$ cat config.mk
export PLATFORM = ihp-sg13g2
export DESIGN_NAME = if_fetch_unit
export DESIGN_NICKNAME = d
export VERILOG_FILES = /design/src/rtl/riscv_pkg.sv /design/src/rtl/fetch_fifo.sv /design/src/rtl/if_fetch_unit.sv
export SDC_FILE = /design/constraint.sdc
export NUM_CORES = 1
export LEC_CHECK = 0
export ABC_AREA = 1
export BUFFER_PORTS_ARGS = -buffer_cell sg13g2_buf_4
export CAP_MARGIN = 20
export CORE_ASPECT_RATIO = 1.5
export CORE_UTILIZATION = 50
export CTS_CLUSTER_SIZE = 8
export DETAILED_ROUTE_END_ITERATION = 10
export PLACE_DENSITY = 0.71
export SYNTH_ARGS = -nofsm -noshare
export SYNTH_HDL_FRONTEND = slang
export SYNTH_SLANG_ARGS = --single-unit
export TNS_END_PERCENT = 30
$ cat constraint.sdc
create_clock -name clk -period 4.3 [get_ports clk]
set_input_delay 0.86 -clock clk [delete_from_list [all_inputs] [get_ports clk]]
set_output_delay 0.86 -clock clk [all_outputs]
set_load 0.005 [all_outputs]
$ cat src/rtl/riscv_pkg.sv
// Shared core constants and the fetch-buffer entry type.
//   XLEN/ILEN   : address and instruction widths
//   FETCH_DEPTH : default instruction-buffer depth
//   RESET_PC    : first fetch address after reset
//   NOP         : canonical addi x0,x0,0
package riscv_pkg;

    localparam int unsigned XLEN        = 64;
    localparam int unsigned ILEN        = 32;
    localparam int unsigned FETCH_DEPTH = 4;

    localparam logic [XLEN-1:0] RESET_PC = 64'h0;
    localparam logic [ILEN-1:0] NOP      = 32'h0000_0013;

    typedef struct packed {
        logic [XLEN-1:0] pc;
        logic [ILEN-1:0] instr;
    } fetch_entry_t;

endpackage

$ cat src/rtl/fetch_fifo.sv
// Synchronous FIFO holding fetched {pc, instr} entries.
//   clk, reset      : clock, synchronous active-high reset
//   flush           : synchronous clear; wins over push and pop
//   push, push_data : write an entry (accepted when not full, or full with pop)
//   pop             : drop the head entry (ignored when empty)
//   head            : current head entry
//   count/full/empty: registered occupancy status
module fetch_fifo #(
    parameter int unsigned WIDTH = 96,
    parameter int unsigned DEPTH = 4
) (
    input  logic                       clk,
    input  logic                       reset,
    input  logic                       flush,
    input  logic                       push,
    input  logic [WIDTH-1:0]           push_data,
    input  logic                       pop,
    output logic [WIDTH-1:0]           head,
    output logic [$clog2(DEPTH+1)-1:0] count,
    output logic                       full,
    output logic                       empty
);

    localparam int unsigned AW = (DEPTH > 1) ? $clog2(DEPTH) : 1;
    localparam int unsigned CW = $clog2(DEPTH + 1);

    logic [WIDTH-1:0] mem_q [DEPTH];
    logic [AW-1:0]    rd_ptr_q;
    logic [AW-1:0]    wr_ptr_q;
    logic [CW-1:0]    count_q;
    logic [CW-1:0]    count_d;
    logic             full_q;
    logic             empty_q;
    logic             do_push;
    logic             do_pop;

    function automatic logic [AW-1:0] ptr_inc(input logic [AW-1:0] p);
        return (p == AW'(DEPTH - 1)) ? '0 : p + AW'(1);
    endfunction

    // Push into a full buffer is only legal when the head leaves this cycle.
    always_comb begin
        do_pop  = pop && !empty_q;
        do_push = push && (!full_q || do_pop);
        count_d = count_q + CW'(do_push) - CW'(do_pop);
    end

    // Pointers and occupancy flags.
    always_ff @(posedge clk) begin
        if (reset || flush) begin
            rd_ptr_q <= '0;
            wr_ptr_q <= '0;
            count_q  <= '0;
            full_q   <= 1'b0;
            empty_q  <= 1'b1;
        end else begin
            if (do_push) wr_ptr_q <= ptr_inc(wr_ptr_q);
            if (do_pop)  rd_ptr_q <= ptr_inc(rd_ptr_q);
            count_q <= count_d;
            full_q  <= (count_d == CW'(DEPTH));
            empty_q <= (count_d == '0);
        end
    end

    // Entry storage; contents are don't-care until written.
    always_ff @(posedge clk) begin
        if (do_push && !flush && !reset) mem_q[wr_ptr_q] <= push_data;
    end

    always_comb begin
        head  = mem_q[rd_ptr_q];
        count = count_q;
        full  = full_q;
        empty = empty_q;
    end

endmodule

$ cat src/rtl/if_fetch_unit.sv
// Instruction-fetch front end: owns the fetch PC, issues word requests to
// instruction memory, buffers in-order responses and hands {pc, instr}
// pairs to decode. A redirect flushes the buffer and discards the responses
// of every request still outstanding.
//   clk, reset                   : clock, synchronous active-high reset
//   imem_req_valid/ready/addr    : fetch request channel
//   imem_rsp_valid/data          : in-order fetch responses, latency >= 1
//   redirect_valid/pc            : taken branch/jump from execute
//   if_valid/ready, if_pc/instr  : head instruction towards decode
module if_fetch_unit #(
    parameter int unsigned      XLEN     = riscv_pkg::XLEN,
    parameter int unsigned      ILEN     = riscv_pkg::ILEN,
    parameter int unsigned      DEPTH    = riscv_pkg::FETCH_DEPTH,
    parameter logic [XLEN-1:0]  RESET_PC = XLEN'(riscv_pkg::RESET_PC)
) (
    input  logic            clk,
    input  logic            reset,
    output logic            imem_req_valid,
    input  logic            imem_req_ready,
    output logic [XLEN-1:0] imem_req_addr,
    input  logic            imem_rsp_valid,
    input  logic [ILEN-1:0] imem_rsp_data,
    input  logic            redirect_valid,
    input  logic [XLEN-1:0] redirect_pc,
    output logic            if_valid,
    input  logic            if_ready,
    output logic [XLEN-1:0] if_pc,
    output logic [ILEN-1:0] if_instr
);

    localparam int unsigned CW  = $clog2(DEPTH + 1);
    localparam int unsigned CW1 = CW + 1;
    localparam int unsigned EW  = XLEN + ILEN;

    logic [XLEN-1:0] fetch_pc_q;
    logic [XLEN-1:0] resp_pc_q;
    logic [CW-1:0]   inflight_q;
    logic [CW-1:0]   drop_cnt_q;
    logic [XLEN-1:0] redirect_target;
    logic [CW1-1:0]  credit_used;
    logic [CW-1:0]   fifo_count;
    logic            fifo_full;
    logic            fifo_empty;
    logic [EW-1:0]   fifo_head;
    logic            req_fire;
    logic            rsp_fire;
    logic            rsp_drop;
    logic            push;
    logic            pop;
    logic            unused_redirect_lsb;

    // Request credit, handshakes and response steering.
    always_comb begin
        redirect_target     = {redirect_pc[XLEN-1:2], 2'b00};
        unused_redirect_lsb = ^redirect_pc[1:0];
        credit_used         = CW1'(inflight_q) + CW1'(fifo_count);
        imem_req_valid      = !reset && !redirect_valid && (credit_used < CW1'(DEPTH));
        imem_req_addr       = fetch_pc_q;
        req_fire            = imem_req_valid && imem_req_ready;
        rsp_fire            = imem_rsp_valid;
        rsp_drop            = rsp_fire && (drop_cnt_q != '0);
        push                = rsp_fire && !rsp_drop && !redirect_valid;
        if_valid            = !fifo_empty && !reset;
        pop                 = if_valid && if_ready;
        if_pc               = fifo_head[EW-1:ILEN];
        if_instr            = if_valid ? fifo_head[ILEN-1:0] : ILEN'(riscv_pkg::NOP);
    end

    // Fetch PC, response PC and outstanding/drop counters. A redirect turns
    // every request still in flight after this cycle into a drop.
    always_ff @(posedge clk) begin
        if (reset) begin
            fetch_pc_q <= RESET_PC;
            resp_pc_q  <= RESET_PC;
            inflight_q <= '0;
            drop_cnt_q <= '0;
        end else begin
            inflight_q <= inflight_q + CW'(req_fire) - CW'(rsp_fire);
            if (redirect_valid) begin
                fetch_pc_q <= redirect_target;
                resp_pc_q  <= redirect_target;
                drop_cnt_q <= inflight_q - CW'(rsp_fire);
            end else begin
                if (req_fire) fetch_pc_q <= fetch_pc_q + XLEN'(4);
                if (push)     resp_pc_q  <= resp_pc_q + XLEN'(4);
                if (rsp_drop) drop_cnt_q <= drop_cnt_q - CW'(1);
            end
        end
    end

    fetch_fifo #(
        .WIDTH (EW),
        .DEPTH (DEPTH)
    ) u_fifo (
        .clk       (clk),
        .reset     (reset),
        .flush     (redirect_valid),
        .push      (push),
        .push_data ({resp_pc_q, imem_rsp_data}),
        .pop       (pop),
        .head      (fifo_head),
        .count     (fifo_count),
        .full      (fifo_full),
        .empty     (fifo_empty)
    );

    // The credit rule must keep the buffer from ever overflowing.
    a_no_overflow : assert property (@(posedge clk) disable iff (reset)
        !(push && fifo_full && !pop))
        else $error("fetch buffer overflow");

    // A response with nothing outstanding would underflow inflight.
    a_no_inflight_underflow : assert property (@(posedge clk) disable iff (reset)
        rsp_fire |-> (inflight_q != '0))
        else $error("response with no request outstanding");

    // Drops are a subset of outstanding requests, so drop_cnt cannot underflow.
    a_drop_le_inflight : assert property (@(posedge clk) disable iff (reset)
        drop_cnt_q <= inflight_q)
        else $error("drop count exceeds outstanding requests");

endmodule

After elaboration in Yosys (flattened, before gate mapping)
Memories as Yosys holds them, arrays and structs flattened. A register that Yosys moved wholly into a read port is not among the register bits.
Cells that the tools add are included.
W data, S select, Z words.
{"block": "totals", "n_memories": 1, "ram_bits": 384, "out_inout_bits": 162, "elab_cells": 65, "ff_bits": 143}
{"block": "classes", "n_addsub": 11, "muxes": 13, "reduce_logical": 25, "order_cmp": 1, "eq_ne": 3}
{"name": "u_fifo.mem_q", "depth": 4, "word_bits": 96, "rd": 1, "rd_clocked_by_memory_dff": 1, "wr": 1, "line_no": "fetch_fifo.sv:27", "text": "logic [WIDTH-1:0] mem_q [DEPTH];"}
{"operator": "$mux W64", "n": 4}
{"operator": "$add A64 B3 Y64 const B", "n": 2}
{"operator": "$mux W32", "n": 1}
{"operator": "$logic_and A1 B1 Y1", "n": 12}
{"operator": "$sub A3 B1 Y3", "n": 3}
{"operator": "$mux W2", "n": 4}
{"operator": "$add A3 B1 Y3", "n": 2}
{"operator": "$mux W3", "n": 2}
{"operator": "$reduce_bool A2 Y1", "n": 3}
{"operator": "$logic_not A1 Y1", "n": 5}
{"operator": "$add A2 B1 Y2 const B", "n": 2}
{"operator": "$add A3 B3 Y4", "n": 1}
{"operator": "$eq A2 B2 Y1 const B", "n": 2}
{"operator": "$lt A4 B3 Y1 const B", "n": 1}
{"operator": "$eq A3 B3 Y1 const B", "n": 1}
{"operator": "$logic_not A3 Y1", "n": 1}
{"operator": "$reduce_bool A3 Y1", "n": 1}
{"operator": "$sub A3 B1 Y3 const B", "n": 1}
{"operator": "$logic_or A1 B1 Y1", "n": 2}
{"operator": "$mux W1", "n": 2}
{"operator": "$reduce_or A2 Y1", "n": 1}

Depth between registers and ports, before layout
Gate-level depths: netlist of run 1.
{"block": "logic_depth", "depth_word": 10, "ltp_mapped": 25, "mapped_depth_nobuf": 24}

Hierarchy
A second synthesis of run 1 with hierarchy kept.
{"block": "unflattened", "cells_unflattened": 3157, "hier_area_um2": 49365.6}
{"mod": "fetch_fifo", "seq_area_each_um2": 19350.6, "area_per_inst_um2": 33649.9, "instances": 1, "cells_per_inst": 1950}
{"mod": "if_fetch_unit", "seq_area_each_um2": 6368.5, "area_per_inst_um2": 15715.8, "instances": 1, "cells_per_inst": 1207}

Worst setup path after synthesis of run 1
OpenSTA, ideal clock, no wires.
{"block": "synth_path", "kind": "reg-to-reg", "from": "register fetch_pc_q[2] (netlist: imem_req_addr[2])", "to": "register fetch_pc_q[57] (netlist: imem_req_addr[57])", "path_buffers": 5, "arrival_ns": 2.409, "path_stages_with_launch": 22, "path_slack_ns": 1.765, "path_cell_list": "dfrbpq_1 -> buf_8 -> nand2_2 -> nor3_2 -> nand4_1 -> nor3_2 -> nand4_1 -> nor3_2 -> nand4_1 -> buf_4 -> nor3_2 -> nand4_1 -> buf_4 -> nor3_2 -> nand3_1 -> buf_4 -> nor3_1 -> buf_2 -> nand2_1 -> xnor2_1 -> nand2_1 -> a21oi_1"}
{"block": "synth_between", "elab_chain_cells": 3}
{"item": "from (decl)", "line_no": "if_fetch_unit.sv:35", "text": "logic [XLEN-1:0] fetch_pc_q;"}
{"item": "from (signal assigned)", "line_no": "if_fetch_unit.sv:80", "text": "fetch_pc_q <= redirect_target;"}
{"item": "from (signal assigned)", "line_no": "if_fetch_unit.sv:84", "text": "if (req_fire) fetch_pc_q <= fetch_pc_q + XLEN'(4);"}
{"item": "$add A64 B3 Y64", "line_no": "if_fetch_unit.sv:84"}
{"item": "$mux W64", "line_no": "if_fetch_unit.sv:84"}
{"item": "$mux W64", "line_no": "if_fetch_unit.sv:79", "text": "if (redirect_valid) begin"}
No other way between the ends. The select of a mux whose other input is x is not followed.
A chain may end at the register's enable or synchronous reset.

Worst setup path in the final report of run 1
Ends and elaborated chain as after synthesis.

==> results of run 1 <==
state kept, by name, summed over array words and instances (netlist names), named ones only:
name,count
drop_cnt_q,3
imem_req_addr,62
inflight_q,3
resp_pc_q,62
u_fifo.count,3
u_fifo.empty,1
u_fifo.full,1
u_fifo.mem_q,376
u_fifo.rd_ptr_q,2
u_fifo.wr_ptr_q,2
cell usage in the layout, fill, tap and decap left out, drive strengths merged:
cell type / n
nand2: 665
nor4: 11
a22oi: 131
dfrbpq: 517
inv: 243
a21oi: 366
nor3: 48
and2: 5
o21ai: 485
nor2: 81
tielo: 4
nor2b: 7
nand4: 21
nand2b: 77
tiehi: 517
xor2: 6
or2: 1
xnor2: 31
a21o: 8
a221oi: 35
buf: 679
nand3: 94
or3: 1
nand3b: 12
cell families (layout without fill, tap and decap cells):
group | after synthesis | count (layout) | share of synthesized area [%]
AOI/OAI and AO/OA | 1025 | 1025 | 20.70
and+or+nand+nor | 1023 | 1023 | 17.33
DFF | 517 | 517 | 53.75
buffers and inverters | 511 | 922 | 7.042
xor gates and xnor gates | 37 | 37 | 1.140
other | 2 | 521 | 0.03080
power groups by stage:
stage	Sequential (uW)	Combinational, uW	Clock, uW
floorplan	7150	553	0
global placement	7200	934	0
detailed placement	7200	950	0
CTS	7150	959	4850
global route	7180	1080	5030
finish	7150	950	4810
worst min path at each step:
stage                                                to  cells past startpoint
after floorplan           u_fifo.mem_q[0][10]$_DFFE_PP_                      2
final                     u_fifo.mem_q[0][23]$_DFFE_PP_                      2
after detailed placement  u_fifo.mem_q[0][19]$_DFFE_PP_                      2
after global routing       u_fifo.mem_q[2][2]$_DFFE_PP_                      2
after CTS                 u_fifo.mem_q[0][23]$_DFFE_PP_                      2
after global placement    u_fifo.mem_q[0][10]$_DFFE_PP_                      2
routing by layer:
metal | track usage [%] | vias to the layer above | part of all wire (%)
Metal3 | 16.88 | 503 | 44
Metal5 | 0 | - | 0.013
Metal4 | 0.04655 | 2 | 3.2
Metal1 | - | 12250 | -
Metal2 | 26.23 | 10160 | 52
worst min-delay path: stages (launching register included):
cell,delay (ns)
dfrbpq_1,0.17
nand2_1,0.04
o21ai_1,0.04
through the flow:
stage          hold WS (ns)  std cells
3_5_place_dp         0.2786       3947
4_1_cts              0.2873       4045
2_1_floorplan        0.2657       3634
5_1_grt              0.2916       4045
3_3_place_gp         0.2745       3947
6_report             0.2839       4045
synthesized netlist by cell type (11+ instances only):
library cell,number,area (um^2)
inv_1,241,1312
nand4_1,21,228.6
nor4_1,11,119.8
nor2_1,73,529.8
buf_1,262,1901
a21oi_1,365,3311
nor3_1,40,362.9
nand3_1,94,852.8
o21ai_1,485,4400
nand2_2,12,130.6
a221oi_1,35,508.0
a22oi_1,131,1421
nand2_1,653,4739
nand2b_1,76,689.5
nand3b_1,12,152.4
dfrbpq_1,517,25330
xnor2_1,31,450.0
layout make-up:
class | instances | area, um^2 | area share, %
flip-flops and latches | 517 | 25330 | 42.62
tie cells | 521 | 3781 | 6.363
repair buffers | 581 | 6104 | 10.27
multi-input cells | 2085 | 18470 | 31.07
inverters | 243 | 1326 | 2.232
clock buffers | 98 | 4424 | 7.443
==> impl_metrics.tcl, run 1 <==
set metrics [dict create \
    cts_root_buf "buf_16" \
    hp-start "u_fifo.mem_q[0][23]$_DFFE_PP_" \
    crit_chain "nand2_2, nor3_2, nand4_1, nor3_2, nand4_1, nor3_2, nand4_1, nor3_2, nand4_1, nor3_2, nand3_1, nor3_1, nand2_1, xnor2_1, nand2_1, a21oi_1" \
    ioPinCount 264 \
    hold_path_class "flop to flop" \
    rsz0062_at_grt "no" \
    holdBufCountCts 0 \
    place_hpwl_um 76030 \
    dieArea_um2 117400 \
    yosys_warnings 1 \
    critical_path.max_fanout 6 \
    metal4_length_um 3064 \
    area_growth_pct 26.10 \
    drt_wl_total_um 96890 \
    power_switching_uw 2198 \
    globalRouteTotalUtil_pct 10.59 \
    cp-start-kind "flop" \
    grt_pass1_vias 22580 \
    nWellTaps 0 \
    fp.dieH_um 411.0 \
    worstSetupEndpointType "flop" \
    startpoint "imem_req_addr[2]$_SDFFE_PP0P_" \
    clockPowerShare_pct 37.3 \
    grt_max_degree 17 \
    viasPerCell 5.665 \
    antenna_found_initial 0 \
    dpl_cell_area_um2 55010 \
    synth_flop_cell "dfrbpq_1" \
    wl_metal3_um 43060 \
    cts_resized 0 \
    status "finished with violations" \
    grt.overflow.total 0 \
    rr_endpoint "imem_req_addr[57]$_SDFFE_PP0P_" \
    core-area_um2 93580 \
    grt_pass1_wl_um 150400 \
    rows 99 \
    syn_avg_cell_area_um2 15.13 \
    final_util_pct 63.50 \
    dr.pass1.iters 5 \
    critical_path.endpoint "imem_req_addr[57]$_SDFFE_PP0P_" \
    die_x_um 285.7 \
    swShare_pct 17.01 \
    fanout_violations 1 \
    finClkSkew_ns 0.009934 \
    drtIter0Drc 1353 \
    synthCells 3115 \
    finalHoldViolCount 0 \
    cpMostUsedCell "nor3_2" \
    peakVddDrop_v 0.01118 \
    routedWlPerCell_um 23.95 \
    cts_setup_buffers 0 \
    p_int_uw 10720 \
    clk_pin_slew_ns 0.03 \
    yosys_register_bits 517 \
    drc 0 \
    drive_gt1_share_pct 9.864 \
    finalSetupViolCount 0 \
    drtAntennaViolNets 0 \
    wl_metal2_um 50750 \
    cp_top_family "simple AND/OR/NAND/NOR gates" \
    cts_buffers 82 \
    port_buffers 257 \
    period_share_pct 80.74 \
    gp_congestion 0.5434 \
    clockBufferDepth 3 \
    arrival_ns 3.67 \
    fmax_mhz 288.0 \
    maxCapViolCount 0 \
    num-fill-cells 4939 \
    dp_slack_ns 0.6133 \
    fin_area_um2 59430 \
    cts_tree "built" \
    pwr_density_cell_nw_per_um2 217.4 \
    pwr-share-seq_pct 55.4 \
    finalPower_uw 12920 \
    initial_utilization_pct 50.36 \
    worst_slack_ns 0.8283 \
    tns_ns 0 \
    power_leakage_uw 2.461 \
    period_needed_ns 3.472 \
    synth-seq-area-share_pct 53.75 \
    r2r_slack_ns 0.83 \
    syn_area_um2 47130 \
    synth_cell_types 33 \
    final-max-slew-violation-count 0 \
    worst_pin_slew_ns 0.6596 \
    slowest_stage "nor3_1" \
    reg2regPathDepth 16 \
    violations "max-fanout violations" \
    r2r_start "imem_req_addr[2]$_SDFFE_PP0P_" \
    cp.required_ns 4.49 \
    cp_num_buf_inv 0 \
    fin_nets 4133 \
    path_depth 16 \
    p_comb_share_pct 7.4 \
    clock-sinks 517 \
    via_count 22920 \
    htreeDepth 4 \
    diodes 0 \
    max_stage_delay_ns 0.34 \
    clock_latency_ns 0.32 \
    crit_type "flop to flop" \
    slew_headroom_pct 73.69 \
]
Power figures use the tool's default switching activity.
==> inputs of run 2 (changes only) <==
==> constraint.sdc (replaced) <==
create_clock -name clk -period 3.4 [get_ports clk]
set_input_delay 0.68 -clock clk [delete_from_list [all_inputs] [get_ports clk]]
set_output_delay 0.68 -clock clk [all_outputs]
set_load 0.005 [all_outputs]
==> run 2 against run 1 <==
Net effect:
- the run still ends with max-fanout violations unresolved
- final area up 0.35%
- total power up 26%
- die area unchanged
- global-route usage up 0.24 points
- combinational power up 27%
- sequential share of layout area down 0.15 points
- critical path type unchanged
- largest power group unchanged
==> impl_metrics.tcl, run 2 (same netlist as run 1, synthesis figures left out) <==
set metrics [dict create \
    antenna_found_initial 0 \
    hold_end "u_fifo.mem_q[1][23]$_DFFE_PP_" \
    status "finished with violations" \
    holdPathStages 2 \
    clock_latency_ns 0.33 \
    instances_no_fill 4060 \
    rsz0062_at_grt "yes" \
    power_leakage_uw 2.458 \
    grt_max_degree 17 \
    hold_path_class "flop to flop" \
    cp-start-kind "flop" \
    fin_nets 4148 \
    cp_top_family "simple AND/OR/NAND/NOR gates" \
    ioPinCount 264 \
    tns_ns 0 \
    final-max-slew-violation-count 0 \
    r2r_start "imem_req_addr[3]$_SDFFE_PP0P_" \
    max_stage_delay_ns 0.31 \
    drive_gt1_share_pct 10.27 \
    dr.pass1.iters 4 \
    grt.overflow.total 0 \
    period_needed_ns 3.178 \
    viasPerCell 5.719 \
    grt_pass1_wl_um 153300 \
    routedWlPerCell_um 24.44 \
    num-fill-cells 4861 \
    worst_slack_ns 0.2220 \
    gp_congestion 0.5401 \
    cts_buffers 82 \
    peakVddDrop_v 0.01239 \
    die_x_um 285.7 \
    drc 0 \
    drtIter0Drc 1340 \
    layout_common_cells "nand2_1 (653), dfrbpq_1 (517), tiehi (517), o21ai_1 (485), a21oi_1 (365)" \
    nWellTaps 0 \
    largest_reg_flops 376 \
    clk_pin_slew_ns 0.02 \
    rows 99 \
    fmax_mhz 314.7 \
    regMostFlops "u_fifo.mem_q" \
    slowest_stage "nand4_1" \
    maxCapViolCount 0 \
    finClkSkew_ns 0.007939 \
    arrival_ns 3.38 \
    finalHoldViolCount 0 \
    port_buffers 257 \
    final_common_cell "nand2_1" \
    finalSetupViolCount 0 \
    holdBufCountCts 0 \
    pwr_density_cell_nw_per_um2 274.0 \
    reg2regPathDepth 19 \
    diodes 0 \
    hp-start "u_fifo.mem_q[1][23]$_DFFE_PP_" \
    cpMostUsedCell "nor3_2" \
    rr_endpoint "imem_req_addr[55]$_SDFFE_PP0P_" \
    via_count 23220 \
    r2r_slack_ns 0.22 \
    cp_num_buf_inv 2 \
    cp.required_ns 3.60 \
    cts_tree "built" \
    dp.cells 3961 \
    fanout_violations 1 \
    clockBufferDepth 3 \
    globalRouteTotalUtil_pct 10.84 \
    worst_pin_slew_ns 0.3868 \
    slew_headroom_pct 84.58 \
    crit_type "flop to flop" \
    cts_root_buf "buf_16" \
    dieArea_um2 117400 \
    core-area_um2 93580 \
    final_util_pct 63.72 \
    violations "max-fanout violations" \
    fp.dieH_um 411.0 \
    initial_utilization_pct 50.36 \
    place_hpwl_um 77880 \
    clock-sinks 517 \
    htreeDepth 4 \
    period_share_pct 93.47 \
    drtAntennaViolNets 0 \
    area_growth_pct 26.54 \
    crit_chain "nand2_2, nor3_2, nand4_1, nor3_2, nand4_1, nor3_2, nand4_1, nor3_2, nand4_1, nor3_2, nand3_1, buf_1, nor2_2, nand3_1, inv_2, nand2b_2, nand2_2, nand2_2, a21oi_2" \
    critical_path.max_fanout 5 \
    drt_wl_total_um 99240 \
    grt_pass1_vias 22960 \
    dp_slack_ns 0.2276 \
    worstSetupEndpointType "flop" \
]
run 2: changes by cell type in the layout (fill, tap and decap cells not counted), sizes merged:
cell	delta
buf	+15
run 2: metal layers:
metal	wire length [um]	share of wire [%]	global-route usage (%)	vias to the layer above
Metal5	0	0	0	-
Metal4	3182	3.2	0.06088	0
Metal3	43690	44	17.28	509
Metal2	52370	53	26.81	10440
Metal1	-	-	-	12270
run 2: worst max-delay path by stage:
stage	startpoint	to	slack, ns	cells past startpoint
global route	imem_req_addr[3]$_SDFFE_PP0P_	imem_req_addr[55]$_SDFFE_PP0P_	-0.06	19
detailed placement	imem_req_addr[3]$_SDFFE_PP0P_	imem_req_addr[60]$_SDFFE_PP0P_	0.23	18
CTS	imem_req_addr[3]$_SDFFE_PP0P_	imem_req_addr[60]$_SDFFE_PP0P_	0.23	18
finish	imem_req_addr[3]$_SDFFE_PP0P_	imem_req_addr[55]$_SDFFE_PP0P_	0.22	19
global placement	imem_req_addr[2]$_SDFFE_PP0P_	imem_req_addr[60]$_SDFFE_PP0P_	0.31	18
floorplan	imem_req_addr[2]$_SDFFE_PP0P_	imem_req_addr[57]$_SDFFE_PP0P_	0.86	21
run 2: final cells by class:
cell class / count / area [um^2] / share of cell area (%)
Clock buffer: 98 / 4424 / 7.418
Inverter: 243 / 1326 / 2.224
Multi-Input combinational cell: 2085 / 18480 / 30.99
Sequential cell: 517 / 25330 / 42.47
Tie cell: 521 / 3781 / 6.341
Timing Repair Buffer: 596 / 6296 / 10.56
run 2: worst reg2reg max path, stage by stage, from the launching register on:
cell      delay [ns]
dfrbpq_1        0.23
nand2_2         0.11
nor3_2          0.16
nand4_1         0.20
nor3_2          0.18
nand4_1         0.21
nor3_2          0.18
nand4_1         0.18
nor3_2          0.21
nand4_1         0.31
nor3_2          0.18
nand3_1         0.21
buf_1           0.17
nor2_2          0.13
nand3_1         0.16
inv_2           0.06
nand2b_2        0.06
nand2_2         0.04
nand2_2         0.05
a21oi_2         0.05
run 2: where the power goes:
group	switching [uW]	internal, uW
logic	671	535
clock network	1930	4160
registers	183	8870
total	2780	13600
run 2: per-stage QoR:
stage	total power [uW]	instance area, um^2	hold WS (ns)
after floorplan	9737	50890	0.2657
after global placement	10290	55190	0.2741
after detailed placement	10320	55190	0.2798
after CTS	16400	59610	0.2872
after global routing	16800	59640	0.2921
final	16340	59640	0.2838
run 2: what timing repair did:
| action | 4_1_cts | 5_1_grt |
|---|---|---|
| endpoints found under the setup margin | 0 | 8 |
| setup buffers | 0 | 1 |
| gates resized for setup | 0 | 2 |
==> inputs of run 3 (changes only) <==
--- a/config.mk
+++ b/config.mk
@@ -13,6 +13,7 @@
 export CTS_CLUSTER_SIZE = 8
 export DETAILED_ROUTE_END_ITERATION = 10
 export PLACE_DENSITY = 0.71
+export RECOVER_POWER = 50
 export SYNTH_ARGS = -nofsm -noshare
 export SYNTH_HDL_FRONTEND = slang
 export SYNTH_SLANG_ARGS = --single-unit
==> run 3 against run 2 <==
Net effect:
- critical endpoint unchanged
- largest cell class unchanged
- maximum frequency grew 0.38%
- sequential power hardly changed
- clock skew barely moved
- the flow still finishes with violations (max-fanout violations)
- register-to-register slack hardly changed
==> impl_metrics.tcl, run 3 (same netlist as run 1, synthesis figures left out) <==
set metrics [dict create \
    rsz0062_at_grt "yes" \
    gp_congestion 0.5401 \
    area_growth_pct 26.48 \
    fin_nets 4148 \
    grt_pass1_wl_um 153300 \
    slew_headroom_pct 85.21 \
    drive_gt1_share_pct 8.695 \
    fp.dieH_um 411.0 \
    hold_end "u_fifo.mem_q[1][23]$_DFFE_PP_" \
    via_count 23240 \
    regMostFlops "u_fifo.mem_q" \
    dr.pass1.iters 4 \
    holdPathStages 2 \
    cts_root_buf "buf_16" \
    wl_metal2_um 52440 \
    clockBufferDepth 3 \
    cpMostUsedCell "nor3_2" \
    status "finished with violations" \
    finalSetupViolCount 0 \
    drtAntennaViolNets 0 \
    r2r_start "imem_req_addr[3]$_SDFFE_PP0P_" \
    place_hpwl_um 77880 \
    globalRouteTotalUtil_pct 10.84 \
    maxCapViolCount 0 \
    cp-start-kind "flop" \
    holdBufCountCts 0 \
    rows 99 \
    layout_common_cells "nand2_1 (653), dfrbpq_1 (517), tiehi (517), o21ai_1 (485), a21oi_1 (365)" \
    max_stage_delay_ns 0.31 \
    antenna_found_initial 0 \
    grt_max_degree 17 \
    fanout_violations 1 \
    grt.overflow.total 0 \
    diodes 0 \
    period_needed_ns 3.166 \
    worstSetupEndpointType "flop" \
    crit_chain "nand2_2, nor3_2, nand4_1, nor3_2, nand4_1, nor3_2, nand4_1, nor3_2, nand4_1, nor3_2, nand3_1, buf_1, nor2_2, nand3_1, inv_2, nand2b_2, nand2_2, nand2_2, a21oi_2" \
    fmax_mhz 315.9 \
    routedWlPerCell_um 24.53 \
    num-fill-cells 4863 \
    clock_latency_ns 0.32 \
    largest_reg_flops 376 \
    hold_path_class "flop to flop" \
    metal4_length_um 3124 \
    finalHoldViolCount 0 \
    dieArea_um2 117400 \
    port_buffers 257 \
    worst_pin_slew_ns 0.3708 \
    grt_pass1_vias 22960 \
    clock-sinks 517 \
    cp.required_ns 3.60 \
    initial_utilization_pct 50.36 \
    viasPerCell 5.725 \
    period_share_pct 93.11 \
    drtIter0Drc 1354 \
    arrival_ns 3.37 \
    ioPinCount 264 \
    violations "max-fanout violations" \
    power_leakage_uw 2.449 \
    die_x_um 285.7 \
    hold_ws_ns 0.2838 \
    critical_path.max_fanout 5 \
    drc 0 \
    core-area_um2 93580 \
    finClkSkew_ns 0.007989 \
    final_common_cell "nand2_1" \
    htreeDepth 4 \
    final-max-slew-violation-count 0 \
    hp-start "u_fifo.mem_q[1][23]$_DFFE_PP_" \
    wl_metal3_um 44010 \
    pwr_density_cell_nw_per_um2 274.0 \
    r2r_slack_ns 0.23 \
    nWellTaps 0 \
    peakVddDrop_v 0.01239 \
    clk_pin_slew_ns 0.02 \
    final_util_pct 63.69 \
    drt_wl_total_um 99600 \
    crit_type "flop to flop" \
    slowest_stage "nand4_1" \
    cts_buffers 82 \
    rr_endpoint "imem_req_addr[55]$_SDFFE_PP0P_" \
    reg2regPathDepth 19 \
    cts_tree "built" \
]
run 3: layout make-up:
class	instances	area (um^2)	share of cell area (%)
inverter	243	1326	2.225
tie	521	3781	6.344
clock buffer	98	4424	7.421
timing repair buffer	596	6267	10.51
sequential	517	25330	42.49
multi-input combinational	2085	18480	31.01
run 3: report_power, final:
part / internal, uW / switching (uW)
Sequential: 8870 / 181
Clock: 4160 / 1930
Combinational: 527 / 673
run 3: through the flow:
step	setup slack [ns]	power, uW	cell area, um^2	TNS [ns]	std cells
2_1_floorplan	0.8646	9737	50890	0	3634
3_3_place_gp	0.3099	10290	55190	0	3961
3_5_place_dp	0.2276	10320	55190	0	3961
4_1_cts	0.2342	16400	59610	0	4059
5_1_grt	-0.05941	16790	59610	-0.09698	4060
6_report	0.2341	16330	59610	0	4060
run 3: repair_timing:
item                                    4_1_cts  5_1_grt
hold endpoints to repair                      0        0
resized for setup                             0        2
setup buffers                                 0        1
endpoints found under the setup margin        0        8
run 3: worst max-delay path, delay by kind of cell, from the launching register on:
family	cells	cell delay, ns
AND/OR/NAND/NOR	16	2.53
AO/OA/AOI/OAI	1	0.05
flip-flops	1	0.23
buffers and inverters	2	0.23
run 3: how the worst max path moves through the flow:
| stage | startpoint | endpoint | slack [ns] |
|---|---|---|---|
| floorplan | imem_req_addr[2]$_SDFFE_PP0P_ | imem_req_addr[57]$_SDFFE_PP0P_ | 0.86 |
| global placement | imem_req_addr[2]$_SDFFE_PP0P_ | imem_req_addr[60]$_SDFFE_PP0P_ | 0.31 |
| detailed placement | imem_req_addr[3]$_SDFFE_PP0P_ | imem_req_addr[60]$_SDFFE_PP0P_ | 0.23 |
| CTS | imem_req_addr[3]$_SDFFE_PP0P_ | imem_req_addr[60]$_SDFFE_PP0P_ | 0.23 |
| global route | imem_req_addr[3]$_SDFFE_PP0P_ | imem_req_addr[55]$_SDFFE_PP0P_ | -0.06 |
| finish | imem_req_addr[3]$_SDFFE_PP0P_ | imem_req_addr[55]$_SDFFE_PP0P_ | 0.23 |
run 3: layer usage:
layer   part of all wire (%)  track usage (%)
Metal5                 0.026                0
Metal2                    53            26.81
Metal4                   3.1          0.06088
Metal3                    44            17.28
